==> src/rtl/ps2_pkg.sv <==
// Shared PS/2 definitions: transmitter FSM states,
// keyboard command bytes and frame geometry.
package ps2_pkg;

  typedef enum logic [2:0] {
    IDLE,
    INHIBIT,
    RTS,
    SHIFT,
    ACK,
    WAIT_IDLE
  } ps2_tx_state_e;

  localparam logic [7:0] CMD_SET_LED = 8'hED;
  localparam logic [7:0] CMD_RESET   = 8'hFF;
  localparam logic [7:0] CMD_ENABLE  = 8'hF4;
  localparam logic [7:0] RSP_ACK     = 8'hFA;

  localparam int FRAME_BITS = 11;

  function automatic logic odd_par(
    input logic [7:0] d
  );
    return ~^d;
  endfunction

endpackage

==> src/rtl/ps2_line_sync.sv <==
// Two-flop synchronisers for PS2_CLK/PS2_DATA plus falling-edge strobe.
// Ports: clk, rstn, ps2_clk_i, ps2_data_i -> sync_clk, sync_data, fall.
module ps2_line_sync (
  input  logic clk,
  input  logic rstn,
  input  logic ps2_clk_i,
  input  logic ps2_data_i,
  output logic sync_clk,
  output logic sync_data,
  output logic fall
);

  logic clk_m;
  logic data_m;
  logic sync_clk_d;

  // Lines idle high, so reset to 1 to avoid a false fall.
  always_ff @(posedge clk or negedge rstn) begin
    if (!rstn) begin
      clk_m      <= 1'b1;
      sync_clk   <= 1'b1;
      sync_clk_d <= 1'b1;
      data_m     <= 1'b1;
      sync_data  <= 1'b1;
    end else begin
      clk_m      <= ps2_clk_i;
      sync_clk   <= clk_m;
      sync_clk_d <= sync_clk;
      data_m     <= ps2_data_i;
      sync_data  <= data_m;
    end
  end

  assign fall = sync_clk_d & ~sync_clk;

endmodule

==> src/rtl/ps2_host_tx.sv <==
// PS/2 host-to-device command transmitter (inhibit, RTS, shift, ack).
// Ports: tx_data/tx_valid/tx_ready in, tx_busy/tx_done/tx_err status,
// ps2_clk_i/ps2_data_i raw lines, ps2_clk_oe/ps2_data_oe pull-low enables.
// Optional: define PS2_TX_RETRY_EN to retry up to MAX_RETRY times.
module ps2_host_tx
  import ps2_pkg::*;
#(
  parameter int CLK_HZ     = 100000000,
  parameter int INHIBIT_US = 100,
  parameter int TIMEOUT_US = 15000,
  parameter int MAX_RETRY  = 2
) (
  input  logic       clk,
  input  logic       rstn,
  input  logic [7:0] tx_data,
  input  logic       tx_valid,
  output logic       tx_ready,
  output logic       tx_busy,
  output logic       tx_done,
  output logic       tx_err,
  input  logic       ps2_clk_i,
  input  logic       ps2_data_i,
  output logic       ps2_clk_oe,
  output logic       ps2_data_oe
);

  localparam int CYC_US  = CLK_HZ / 1000000;
  localparam int INH_CYC = CYC_US * INHIBIT_US;
  localparam int TO_CYC  = CYC_US * TIMEOUT_US;
  localparam int INH_W   = $clog2(INH_CYC + 1);
  localparam int WD_W    = $clog2(TO_CYC + 1);

  ps2_tx_state_e state_q, state_d;

  logic             sync_clk;
  logic             sync_data;
  logic             fall;
  logic [INH_W-1:0] inh_q;
  logic [WD_W-1:0]  wd_q;
  logic [9:0]       sh_q;
  logic [3:0]       cnt_q;
  logic             bit_q;
  logic [8:0]       frame_src;
  logic             ld_inh;
  logic             ld_wd;
  logic             shift;
  logic             fail;
  logic             wd_run;
  logic             wd_zero;

  ps2_line_sync u_sync (
    .clk        (clk),
    .rstn       (rstn),
    .ps2_clk_i  (ps2_clk_i),
    .ps2_data_i (ps2_data_i),
    .sync_clk   (sync_clk),
    .sync_data  (sync_data),
    .fall       (fall)
  );

`ifdef PS2_TX_RETRY_EN
  localparam int RW = $clog2(MAX_RETRY + 2);

  logic [RW-1:0] retry_q;
  logic [8:0]    frame_q;
  logic          retry;
  logic          accept;

  always_ff @(posedge clk or negedge rstn) begin
    if (!rstn) begin
      retry_q <= '0;
      frame_q <= '0;
    end else if (accept) begin
      retry_q <= '0;
      frame_q <= {odd_par(tx_data), tx_data};
    end else if (retry) begin
      retry_q <= retry_q + 1'b1;
    end
  end

  assign frame_src = accept ? {odd_par(tx_data), tx_data}
                            : frame_q;
`else
  assign frame_src = {odd_par(tx_data), tx_data};
`endif

  assign wd_zero = (wd_q == '0);
  assign wd_run  = (state_q == RTS) || (state_q == SHIFT) ||
                   (state_q == ACK) || (state_q == WAIT_IDLE);

  always_ff @(posedge clk or negedge rstn) begin
    if (!rstn) state_q <= IDLE;
    else       state_q <= state_d;
  end

  always_comb begin
    state_d     = state_q;
    ld_inh      = 1'b0;
    ld_wd       = 1'b0;
    shift       = 1'b0;
    fail        = 1'b0;
    tx_done     = 1'b0;
    tx_err      = 1'b0;
    ps2_clk_oe  = 1'b0;
    ps2_data_oe = 1'b0;
`ifdef PS2_TX_RETRY_EN
    retry       = 1'b0;
    accept      = 1'b0;
`endif
    unique case (state_q)
      IDLE: begin
        if (tx_valid) begin
`ifdef PS2_TX_RETRY_EN
          accept  = 1'b1;
`endif
          ld_inh  = 1'b1;
          state_d = INHIBIT;
        end
      end
      INHIBIT: begin
        ps2_clk_oe = 1'b1;
        // Start bit goes low while the clock is still held.
        if (inh_q == '0) begin
          ps2_data_oe = 1'b1;
          ld_wd       = 1'b1;
          state_d     = RTS;
        end
      end
      RTS: begin
        ps2_data_oe = 1'b1;
        if (wd_zero) begin
          fail = 1'b1;
        end else if (fall) begin
          shift   = 1'b1;
          ld_wd   = 1'b1;
          state_d = SHIFT;
        end
      end
      SHIFT: begin
        ps2_data_oe = ~bit_q;
        if (wd_zero) begin
          fail = 1'b1;
        end else if (fall) begin
          shift = 1'b1;
          ld_wd = 1'b1;
          if (cnt_q == 4'(FRAME_BITS - 2))
            state_d = ACK;
        end
      end
      ACK: begin
        if (wd_zero) begin
          fail = 1'b1;
        end else if (fall) begin
          ld_wd = 1'b1;
          if (sync_data) fail = 1'b1;
          else           state_d = WAIT_IDLE;
        end
      end
      WAIT_IDLE: begin
        if (wd_zero) begin
          fail = 1'b1;
        end else if (sync_clk && sync_data) begin
          tx_done = 1'b1;
          state_d = IDLE;
        end else if (fall) begin
          ld_wd = 1'b1;
        end
      end
      default: state_d = IDLE;
    endcase
    // Failure releases both lines in the same cycle.
    if (fail) begin
      ps2_clk_oe  = 1'b0;
      ps2_data_oe = 1'b0;
      ld_wd       = 1'b0;
      shift       = 1'b0;
`ifdef PS2_TX_RETRY_EN
      if (retry_q < RW'(MAX_RETRY)) begin
        retry   = 1'b1;
        ld_inh  = 1'b1;
        state_d = INHIBIT;
      end else begin
        tx_err  = 1'b1;
        state_d = IDLE;
      end
`else
      tx_err  = 1'b1;
      state_d = IDLE;
`endif
    end
  end

  always_ff @(posedge clk or negedge rstn) begin
    if (!rstn) begin
      inh_q <= '0;
      wd_q  <= '0;
      sh_q  <= '0;
      cnt_q <= '0;
      bit_q <= 1'b1;
    end else begin
      if (ld_inh) begin
        inh_q <= INH_W'(INH_CYC - 1);
        sh_q  <= {1'b1, frame_src};
        cnt_q <= '0;
        bit_q <= 1'b1;
      end else if (state_q == INHIBIT) begin
        inh_q <= inh_q - 1'b1;
      end
      if (ld_wd)
        wd_q <= WD_W'(TO_CYC);
      else if (wd_run && !wd_zero)
        wd_q <= wd_q - 1'b1;
      // Shifting in 1s leaves the stop bit (release) last.
      if (shift) begin
        bit_q <= sh_q[0];
        sh_q  <= {1'b1, sh_q[9:1]};
        cnt_q <= cnt_q + 1'b1;
      end
    end
  end

  assign tx_ready = (state_q == IDLE);
  assign tx_busy  = ~tx_ready;

endmodule
==> config.mk <==
export PLATFORM = asap7
export DESIGN_NAME = ps2_host_tx
export DESIGN_NICKNAME = d
export VERILOG_FILES = /design/src/rtl/ps2_pkg.sv /design/src/rtl/ps2_line_sync.sv /design/src/rtl/ps2_host_tx.sv
export SDC_FILE = /design/constraint.sdc
export NUM_CORES = 1
export LEC_CHECK = 0
export BUFFER_PORTS_ARGS = -buffer_cell BUFx4_ASAP7_75t_R
export CORE_MARGIN = 3
export CORE_UTILIZATION = 55
export CORNER = TC
export CTS_CLUSTER_SIZE = 12
export DETAILED_ROUTE_END_ITERATION = 8
export PLACE_DENSITY_LB_ADDON = 0.25
export SLEW_MARGIN = 0
export SYNTH_ARGS = -nofsm -noshare
export SYNTH_HDL_FRONTEND = slang
export SYNTH_SLANG_ARGS = --single-unit
==> constraint.sdc <==
# times in ps, capacitances in fF
create_clock -name clk -period 490 [get_ports clk]
set_input_delay 24.5 -clock clk [delete_from_list [all_inputs] [get_ports clk]]
set_output_delay 24.5 -clock clk [all_outputs]
set_load 5 [all_outputs]
### Word level (Yosys, flattened, before mapping)

Index checks and enable logic that the tools add are counted.

* register bits: 58
* bits of input ports: 13
* output and inout bits: 6
* word-level logic and storage cells: 101

* add/subtract/negate cells: 3
* eq/ne operators: 18
* multiplexer cells: 48
* bitwise logic cells: 4
* reduce and logical (&&, ||, !) cells: 17

Operators by type and width (number)
* $mux 21: 2
* $mux 3: 13
* $mux 14: 2
* $ne 3x3->1 const B: 9
* $mux 1: 23
* $logic_not 21->1: 1
* $sub 21x1->21 const B: 1
* $mux 10: 2
* $pmux 3 s6: 1
* $logic_not 14->1: 1
* $sub 14x1->14 const B: 1
* $reduce_and 12->1: 1
* $ne 3x2->1 const B: 3
* $mux 4: 2
* $reduce_xnor 8->1: 1
* $eq 3x2->1 const B: 2
* $eq 3x3->1 const B: 2
* $pmux 1 s3: 2
* $reduce_bool 2->1: 3
* $reduce_or 3->1: 2
* $add 4x1->4 const B: 1
* $eq 4x4->1 const B: 1
* $eq 3x1->1 const B: 1
* $logic_not 3->1: 1
* 7 further kinds: 12

### Depth between registers and ports, before layout

Gate-level depths: netlist (run 1).

* word-level depth: 8
* gate-level depth with buffers: 8
* mapped depth without buffers: 6

### Cells and area by module

From an unflattened synthesis (run 1), not the netlist that was laid out.

* cell total of the unflattened synthesis: 348
* area total of the unflattened synthesis: 51.919 um2

Modules (own cells, without submodules)
* ps2_host_tx: times used 1, cells an instance 337, area an instance 49.616 um2, seq. area each 20.091 um2
* ps2_line_sync: times used 1, cells an instance 11, area an instance 2.304 um2, seq. area each 1.895 um2

### Worst setup path after synthesis (run 1)

No wires, ideal clock.

* path type: flip-flop to flip-flop
* start: register inh_q[0]
* end: register wd_q[20]
* arrival: 304.4 ps
* path slack: 157.6 ps
* cell stages (with the launch flop): 8
* path buffers: 1
* period minus slack after synthesis: 332.4 ps
* cell sequence: DFFASRHQNx1 AND4x1 AND5x2 AND5x2 AND4x2 OAI21x1 BUFx12f OAI21x1

* longest elaborated chain between the ends: 5

RTL lines
* start, declared: RTL line ps2_host_tx.sv:38 `logic [INH_W-1:0] inh_q;`
* start signal, assigned: RTL line ps2_host_tx.sv:202 `inh_q <= INH_W'(INH_CYC - 1);`
* start signal, assigned: RTL line ps2_host_tx.sv:207 `inh_q <= inh_q - 1'b1;`
* $logic_not 14->1 (*): RTL line ps2_host_tx.sv:123 `if (inh_q == '0) begin`
* $mux 1 (*): RTL line ps2_host_tx.sv:123
* $pmux 1 s3 (*): RTL line ps2_host_tx.sv:110 `unique case (state_q)`
* $mux 1 (*): RTL line ps2_host_tx.sv:172 `if (fail) begin`
* $mux 21 / $reduce_bool 2->1 (equally long branches)
* end signal, assigned: RTL line ps2_host_tx.sv:210 `wd_q <= WD_W'(TO_CYC);`
* end signal, assigned: RTL line ps2_host_tx.sv:212 `wd_q <= wd_q - 1'b1;`
* end, declared: RTL line ps2_host_tx.sv:39 `logic [WD_W-1:0] wd_q;`

Mark *: on every way between the ends. The rest lies on a longest branch, timed or not.
A chain may end at the register's enable or synchronous reset.

### Worst setup path after layout (run 1)

* start: register inh_q[1]
* end: output ps2_data_oe

* longest elaborated chain between the ends: 4

RTL lines
* $logic_not 14->1: RTL line ps2_host_tx.sv:123
* $mux 1: RTL line ps2_host_tx.sv:123
* $pmux 1 s3: RTL line ps2_host_tx.sv:110
* $mux 1: RTL line ps2_host_tx.sv:172
* end, declared: RTL line ps2_host_tx.sv:24 `output logic ps2_data_oe`

No other way between the ends.

==> metrics.cfg, run 1 <==
[setup_path]
cp.required_ps = 466
cp-end-kind = output port
crit_type = flip-flop to output port
r2r_start = inh_q[1]
crit_arrival_ps = 378
cp-start-kind = flip-flop
cp_max_fo = 6
startpoint = inh_q[1]

[global_routing]
grt_max_degree = 59
grt_pass1_vias = 2791
grt_pass1_wl_um = 1291
grt_usage_pct = 4.170
grt_overflow_total = 0

[detailed_routing]
wirelength_um = 769
drt_iter0_drc = 83
wl_per_cell_um = 1.665
ant_nets = 0
first_pass_iters = 4
routed-via-count = 3094
viasPerCell = 6.697
drc = 0

[timing]
period_minus_slack_ps = 402.3
hold_viol_final = 0
fin_ws_ps = 87.68
max_clock_freq_mhz = 2486
rsz0062_at_grt = false
skew_ps = 6.441
setup_viol = 0
min_period_over_period_pct = 82.11
worst_pin_slew_ps = 179.9
drv_slew = 0
maxSlewHeadroom_pct = 43.80
fin_setup_tns_ps = 0

[yosys]
syn-cell-area_sq_um = 47.28
synth_cells = 302
yosysUniqueCellTypes = 35
synth_compound_area_share_pct = 14.06
ys_ff_latch = 58
syn_avg_cell_area_sq_um = 0.1566
ys_async_sr_fraction_pct = 100.0
synth_area_leaders = DFFASRHQNx1 (47%), AND3x1 (6.5%), XNOR2x2 (4.4%)
synth_xor_xnor_area_share_pct = 8.141
ys.flop_type = DFFASRHQNx1
yosysWarnings = 1
synth_adder_area_share_pct = 0
synth-simple-area-share_pct = 26.18
synth_common_cells = DFFASRHQNx1 (58), AND3x1 (35), INVx1 (28), OA21x2 (18), NOR2x1 (14)
synth_top_cell_by_area = DFFASRHQNx1
synth_comb_area_leader = simple AND/OR/NAND/NOR gates
yosysMostFrequentCell = DFFASRHQNx1
yosysSeqAreaShare_pct = 46.50
netlist.area_leader.share_pct = 46.50

[layout]
antenna_cells = 0
final_area_sq_um = 55.30
finish.utilization_pct = 67.22
drive_gt1_share_pct = 31.57
nFillCells = 402
syn_to_final_growth_pct = 16.96
nets = 405
multi_input_area_sq_um = 22.88
seqCellArea_sq_um = 21.99

[run_status]
status = finished, final reports clean

[pwr]
power_uw = 543.9
cellPowerDensity_nw_per_um2 = 9836
cellLeakagePower_uw = 0.03942
irDropWorstVdd_uv = 2708

[clock_tree]
numClockSinks = 58
cts_tree = done
clk_latency_ps = 61
cts_buffers = 9
postCtsSetupBuffers = 0
cts-root-buf = BUFx2
cts_buffer_depth = 2
cts_resized = 0
htree_levels = 3
clk_pin_slew_ps = 27

[min_path]
hold_path.class = primary input to asynchronous set/reset pin

[die]
die_w_um = 15.27
dieArea_sq_um = 233.2
core_sq_um = 82.27
initial_core_util_pct = 57.47
ios = 19
fp.dieH_um = 15.27
rows = 33

[placement]
port_buffers = 18
dpl_cell_area_sq_um = 52.59
place_ws_ps = 99.87
dp_hpwl_um = 547.9
gp_congestion = 0.5406

[flow_run]
max_cap_viol_count = 0

[cell families after synthesis]
kind of cell	count (synthesis)
AND/OR/NAND/NOR	121
AO/OA/AOI/OAI	58
flip-flops	58
buffers and inverters	40
XOR/XNOR	24
other	1
[layer usage]
layer / part of all wire [%] / vias to the layer above / GRT usage [%] / wire (um)
M1: - / 1177 / - / -
M2: 37 / 1707 / 9.611 / 288
M3: 49 / 175 / 7.780 / 374
M4: 9.0 / 33 / 1.379 / 69
M5: 4.4 / 2 / 1.609 / 34
M6: 0.13 / 0 / 0 / 1
M7: 0 / - / 0 / 0
[cells in the final DEF (no fill, tap or decap), types with 9 or more instances in the layout]
cell type    Yosys  final
OA21x2          18     18
NAND2x1         12     12
AND3x1          35     35
XNOR2x2         13     13
AND4x1          10     10
DFFASRHQNx1     58     58
AO21x1          10     10
BUFx4            0     18
AO221x1         10     10
TIEHIx1          1     58
BUFx2            7     24
INVx1           28     28
NOR2x1          14     14
XOR2x2          11     11
AOI21x1          9      9
AND2x2          12     12
[sequential cells by signal, indices dropped and copies added, names as in the netlist]
register and count:
bit_q 1, cnt_q 4, inh_q 14, sh_q 10
state_q 3, u_sync.clk_m 1, u_sync.data_m 1, u_sync.sync_clk 1
u_sync.sync_clk_d 1, u_sync.sync_data 1, wd_q 21
[worst max-delay path, stage by stage (launching register included)]
cell         delay, ps
DFFASRHQNx1         77
AND4x1              45
AND5x2              47
AND5x2              50
AND4x2              44
OA21x2              25
BUFx4               29
[stage by stage]
stage / hold WS [ps] / instances
after CTS: 1.487 / 461
after global placement: 37.09 / 433
after global routing: 0.3408 / 462
after floorplan: -2.168 / 359
after detailed placement: 37.16 / 433
final: 1.501 / 462
[area by class of cell]
cell class	count	share of cell area, %
flip-flops and latches	58	39.76
well taps	66	3.480
inverters	29	2.320
clock buffers	15	3.058
tie cells	58	4.587
repair buffers	33	5.431
multi-input cells	203	41.37
[worst paths after layout]
check	to	slack (ps)	cells after the start
min in group clk	u_sync.clk_m	5	3
min reg2reg	u_sync.sync_clk	46	1
min	wd_q[6]	2	2
max	ps2_data_oe	88	6
max reg2reg	wd_q[13]	94	7
max in group asynchronous	u_sync.clk_m	413	2
[power by group]
group	internal (uW)	switching [uW]
sequential	166	36.4
clock	59.2	48.1
combinational	120	114
[timing repair]
item	4_1_cts	5_1_grt
endpoints found under the hold margin	62	1
hold buffers	13	1
endpoints found under the setup margin	0	0
(Power assumes the default switching activity.)
==> inputs of run 2 (changes only) <==
==> constraint.sdc (replaced) <==
# times in ps, capacitances in fF
create_clock -name clk -period 390 [get_ports clk]
set_input_delay 19.5 -clock clk [delete_from_list [all_inputs] [get_ports clk]]
set_output_delay 19.5 -clock clk [all_outputs]
set_load 5 [all_outputs]
==> metrics.cfg, run 2 (synthesis gave the netlist of run 1 again) <==
[timing]
holdWs_ps = 5.099  ; was 1.501 ps
rsz0062_at_grt = false  ; unchanged
setup_viol = 0  ; unchanged
fin_setup_tns_ps = 0  ; unchanged
max_clock_freq_mhz = 2667
maxSlewHeadroom_pct = 58.74  ; was 43.80%
skew_ps = 5.680  ; was 6.441 ps
hold_viol_final = 0  ; unchanged
fin_ws_ps = 15.10  ; was 87.68 ps
drv_slew = 0  ; unchanged
worst_pin_slew_ps = 132.0  ; was 179.9 ps
min_period_over_period_pct = 96.13
period_minus_slack_ps = 374.9

[clock_tree]
cts_buffers = 9  ; unchanged
cts_resized = 0  ; unchanged
cts-root-buf = BUFx2  ; unchanged
numClockSinks = 58  ; unchanged
clk_latency_ps = 61  ; about the same
cts_buffer_depth = 2  ; unchanged
cts_tree = done  ; unchanged
htree_levels = 3  ; unchanged
clk_pin_slew_ps = 28  ; was 27 ps

[detailed_routing]
routed-via-count = 3074  ; was 3094
drc = 0  ; unchanged
viasPerCell = 6.499  ; was 6.697
ant_nets = 0  ; unchanged
first_pass_iters = 6  ; was 4
wirelength_um = 790  ; was 769 um
drt_iter0_drc = 103  ; was 83
wl_per_cell_um = 1.670  ; was 1.665 um

[setup_path]
r2r_start = state_q[1]  ; was inh_q[1]
critical_path.cell_chain = AND4x1, AND5x2, AND5x2, AND4x2, OA21x2, BUFx4  ; unchanged
crit_family = simple AND/OR/NAND/NOR gates  ; unchanged
crit_buf_inv = 1  ; unchanged
cp-start-kind = flip-flop  ; unchanged
cp-end-kind = output port  ; unchanged
crit_top_cell = AND5x2  ; unchanged
crit_type = flip-flop to output port  ; unchanged
crit_path_max_incr_delay_ps = 67  ; was 77 ps
startpoint = inh_q[2]  ; was inh_q[1]
crit_arrival_ps = 355  ; was 378 ps
cp.required_ps = 371  ; was 466 ps
cp_max_fo = 4  ; was 6
slowest_stage = DFFASRHQNx1  ; unchanged

[pwr]
cellLeakagePower_uw = 0.04022  ; was 0.03942 uW
cellPowerDensity_nw_per_um2 = 11910  ; was 9836 nW/um^2
irDropWorstVdd_uv = 2801  ; was 2708 uV

[layout]
antenna_cells = 0  ; unchanged
final_cell_mix = DFFASRHQNx1 (58), TIEHIx1 (58), AND3x1 (35)  ; unchanged
finish.utilization_pct = 67.85  ; was 67.22%
drive_gt1_share_pct = 33.42  ; was 31.57%
largest-register = wd_q  ; unchanged
nFillCells = 432  ; was 402
nets = 416  ; was 405
top_regs = wd_q x21, inh_q x14, sh_q x10  ; unchanged
syn_to_final_growth_pct = 18.07  ; was 16.96%
largest_reg_flops = 21  ; unchanged

[flow_run]
max_cap_viol_count = 0  ; unchanged

[placement]
place_ws_ps = 38.57  ; was 99.87 ps
dp_hpwl_um = 571.4  ; was 547.9 um
gp_congestion = 0.5306  ; was 0.5406
port_buffers = 18  ; unchanged

[die]
initial_core_util_pct = 57.47  ; unchanged
core_sq_um = 82.27  ; unchanged
ios = 19  ; unchanged
dieArea_sq_um = 233.2  ; unchanged
rows = 33  ; unchanged
fp.dieH_um = 15.27  ; unchanged
die_w_um = 15.27  ; unchanged

[min_path]
hold_path.class = primary input to asynchronous set/reset pin  ; unchanged

[run_status]
status = finished, final reports clean  ; unchanged

[global_routing]
grt_max_degree = 52  ; was 59
grt_pass1_wl_um = 1337  ; was 1291 um
grt_usage_pct = 4.352  ; was 4.170%
grt_overflow_total = 0  ; unchanged
grt_pass1_vias = 2880  ; was 2791

[run 2: changes by cell type in the layout (fill, tap and decap cells not counted)]
| cell | change |
|---|---|
| BUFx10 | -3 |
| BUFx3 | +8 |
| INVx3 | +2 |
| BUFx2 | +4 |
[run 2: what timing repair did]
action,in CTS,in global routing
endpoints found under the setup margin,1,1
hold endpoints to repair,62,0
hold buffers,17,0
setup buffers,1,3
pin swaps,0,1
[run 2: layer usage]
| layer | track usage [%] | up-vias | wire (um) |
|---|---|---|---|
| M1 | - | 1199 | - |
| M2 | 9.768 | 1710 | 303 |
| M3 | 8.476 | 140 | 395 |
| M4 | 1.362 | 25 | 63 |
| M5 | 1.575 | 0 | 27 |
| M6 | 0 | 0 | 0 |
| M7 | 0 | - | 0 |
[run 2: final timing paths]
| path | endpoint | slack (ps) | cells after the start |
|---|---|---|---|
| setup / recovery | ps2_data_oe | 15 | 6 |
| hold / removal | wd_q[7] | 5 | 3 |
| setup reg to reg | wd_q[14] | 45 | 6 |
| hold reg to reg | u_sync.sync_clk | 42 | 1 |
| max in group asynchronous | wd_q[16] | 302 | 4 |
| min in group clk | sh_q[7] | 7 | 3 |
[run 2: layout make-up]
| type | count | area [sq um] | share of cell area (%) |
|---|---|---|---|
| Clock inverter | 2 | 0.1458 | 0.2612 |
| Sequential cell | 58 | 21.99 | 39.38 |
| Clock buffer | 13 | 1.152 | 2.063 |
| Tie cell | 58 | 2.537 | 4.544 |
| Timing Repair Buffer | 44 | 3.922 | 7.025 |
| Inverter | 29 | 1.283 | 2.298 |
| Tap cell | 66 | 1.925 | 3.447 |
| Multi-Input combinational cell | 203 | 22.88 | 40.98 |
[run 2: power by group]
group / internal, uW / total [uW] / switching (uW)
Sequential: 208 / 251 / 43.0
Combinational: 159 / 306 / 148
Clock: 47.0 / 107 / 60.4
Total: 414 / 665 / 251
[run 2: worst reg2reg max path, stage delays in order (launching register included)]
cell and delay, ps:
DFFASRHQNx1 95, XOR2x2 58, AND3x1 40, AND5x1 55
AND3x1 36, XOR2x2 32, NAND2x2 10
[run 2: stage by stage]
stage	total power, uW	std cells	area (sq um)
floorplan	517.6	359	49.78
global placement	551.3	437	52.94
detailed placement	556.0	437	52.94
CTS	664.9	470	55.56
global route	691.7	473	55.83
finish	664.9	473	55.83
==> inputs of run 3 (changes only) <==
--- a/config.mk
+++ b/config.mk
@@ -7,7 +7,7 @@
 export LEC_CHECK = 0
 export BUFFER_PORTS_ARGS = -buffer_cell BUFx4_ASAP7_75t_R
 export CORE_MARGIN = 3
-export CORE_UTILIZATION = 55
+export CORE_UTILIZATION = 25
 export CORNER = TC
 export CTS_CLUSTER_SIZE = 12
 export DETAILED_ROUTE_END_ITERATION = 8
==> metrics.cfg, run 3 (synthesis gave the netlist of run 1 again) <==
[layout]
seqCellArea_sq_um = 21.99  ; unchanged
nets = 414  ; was 416
top_regs = wd_q x21, inh_q x14, sh_q x10  ; unchanged
nFillCells = 885  ; was 432
drive_gt1_share_pct = 33.50  ; was 33.42%
antenna_cells = 0  ; unchanged
syn_to_final_growth_pct = 20.63  ; was 18.07%
final_cell_mix = DFFASRHQNx1 (58), TIEHIx1 (58), AND3x1 (34)  ; was DFFASRHQNx1 (58), TIEHIx1 (58), AND3x1 (35)
largest-register = wd_q  ; unchanged
multi_input_area_sq_um = 22.89  ; was 22.88 sq um
largest_reg_flops = 21  ; unchanged

[timing]
holdWs_ps = 6.498  ; was 5.099 ps
rsz0062_at_grt = false  ; unchanged
fin_setup_tns_ps = 0  ; unchanged
skew_ps = 4.439  ; was 5.680 ps
max_clock_freq_mhz = 2667  ; about the same
min_period_over_period_pct = 96.15  ; was 96.13%
period_minus_slack_ps = 375.0  ; was 374.9 ps
worst_pin_slew_ps = 156.7  ; was 132.0 ps
maxSlewHeadroom_pct = 51.03  ; was 58.74%
hold_viol_final = 0  ; unchanged
drv_slew = 0  ; unchanged
setup_viol = 0  ; unchanged
fin_ws_ps = 15.02  ; was 15.10 ps

[global_routing]
grt_usage_pct = 2.821  ; was 4.352%
use_m2_pct = 6.156  ; was 9.768%
grt_overflow_total = 0  ; unchanged
grt_pass1_vias = 2926  ; was 2880
grt_max_degree = 59  ; was 52
grt_use_m4_pct = 1.694  ; was 1.362%
busiest_layer = M2  ; unchanged
grtUsagem3_pct = 5.082  ; was 8.476%
grt_pass1_wl_um = 1419  ; was 1337 um

[setup_path]
crit_path_max_incr_delay_ps = 90  ; was 67 ps
cp.required_ps = 371  ; about the same
slowest_stage = DFFASRHQNx1  ; unchanged
cp-start-kind = flip-flop  ; unchanged
critical_path.cell_chain = AND3x2, AND5x2, AND4x2, OA21x2, BUFx4  ; was AND4x1, AND5x2, AND5x2, AND4x2, OA21x2, BUFx4
crit_type = flip-flop to output port  ; unchanged
crit_arrival_ps = 355  ; about the same
cp-end-kind = output port  ; unchanged
cp_max_fo = 10  ; was 4

[pwr]
irDropWorstVdd_uv = 2539  ; was 2801 uV
cellLeakagePower_uw = 0.04045  ; was 0.04022 uW
cellPowerDensity_nw_per_um2 = 12220  ; was 11910 nW/um^2

[die]
die_w_um = 19.75  ; was 15.27 um
dieArea_sq_um = 390.1  ; was 233.2 sq um
rows = 50  ; was 33
fp.dieH_um = 19.75  ; was 15.27 um
initial_core_util_pct = 25.54  ; was 57.47%
ios = 19  ; unchanged
core_sq_um = 185.2  ; was 82.27 sq um

[placement]
gp_congestion = 0.5276  ; was 0.5306
dp_hpwl_um = 610  ; was 571.4 um
port_buffers = 18  ; unchanged
place_ws_ps = 33.61  ; was 38.57 ps

[clock_tree]
clk_pin_slew_ps = 22  ; was 28 ps
cts-root-buf = BUFx4  ; was BUFx2
clk_latency_ps = 63  ; was 61 ps
cts_buffers = 9  ; unchanged
cts_tree = done  ; unchanged
numClockSinks = 58  ; unchanged
htree_levels = 3  ; unchanged
cts_buffer_depth = 2  ; unchanged

[detailed_routing]
first_pass_iters = 3  ; was 6
drt_iter0_drc = 119  ; was 103
drc = 0  ; unchanged
viasPerCell = 6.150  ; was 6.499
wl_per_cell_um = 1.731  ; was 1.670 um
wirelength_um = 876  ; was 790 um
routed-via-count = 3112  ; was 3074
ant_nets = 0  ; unchanged

[min_path]
hold_path.class = primary input to flip-flop  ; was primary input to asynchronous set/reset pin

[run_status]
status = finished, final reports clean  ; unchanged

[flow_run]
max_cap_viol_count = 0  ; unchanged

-- run 3: changes by cell type in the layout (fill, tap and decap cells not counted), sizes merged --
cell and change:
BUF -3, INV +2
-- run 3: layout make-up --
cell class / instances / area share [%]
multi-input combinational: 203 / 40.13
tap: 100 / 5.112
timing repair buffer: 42 / 6.595
tie: 58 / 4.448
clock inverter: 4 / 0.5112
inverter: 29 / 2.249
clock buffer: 12 / 2.403
sequential: 58 / 38.55
-- run 3: worst paths after layout --
check	from	end	slack (ps)	cells after the start
hold / removal	tx_data[6]	sh_q[6]	6	3
setup / recovery	state_q[2]	ps2_data_oe	15	5
setup reg to reg	state_q[2]	cnt_q[3]	43	6
min in group asynchronous	rstn	wd_q[5]	14	3
max in group asynchronous	rstn	u_sync.data_m	301	3
hold reg to reg	u_sync.clk_m	u_sync.sync_clk	47	1
-- run 3: through the flow --
| step | power [uW] | cell area, sq um | std cells | utilization (%) |
|---|---|---|---|---|
| 2_1_floorplan | 517.6 | 49.78 | 359 | - |
| 3_3_place_gp | 553.9 | 53.76 | 469 | 29.03 |
| 3_5_place_dp | 555.8 | 53.76 | 469 | 29.03 |
| 4_1_cts | 694.9 | 56.69 | 502 | 30.61 |
| 5_1_grt | 724.6 | 57.04 | 506 | 30.80 |
| 6_report | 697.0 | 57.04 | 506 | 30.80 |
-- run 3: power breakdown --
part / leakage (uW) / total, uW / switching (uW) / internal, uW
sequential: 0.0102 / 247 / 37.8 / 209
clock: 0.00200 / 134 / 67.4 / 67.0
combinational: 0.0282 / 316 / 155 / 161
total: 0.0405 / 697 / 260 / 437
-- run 3: worst max-delay path: cells and delay by family, from the launching register on --
family / cells / cell delay (ps)
compound gates: 1 / 25
buf+inv: 1 / 29
flops: 1 / 90
simple gates: 3 / 145
-- run 3: repair_timing --
item	CTS	global route
hold buffers	15	1
gates cloned	0	0
gates resized for setup	0	1
setup buffers	2	3
pin swaps	2	2
hold endpoints to repair	62	4
endpoints found under the setup margin	1	1
-- run 3: per-layer routing --
| layer | wire [um] | vias to the layer above |
|---|---|---|
| M2 | 369 | 1791 |
| M3 | 402 | 109 |
| M5 | 24 | 0 |
| M7 | 0 | - |
| M1 | - | 1196 |
| M6 | 0 | 0 |
| M4 | 79 | 16 |
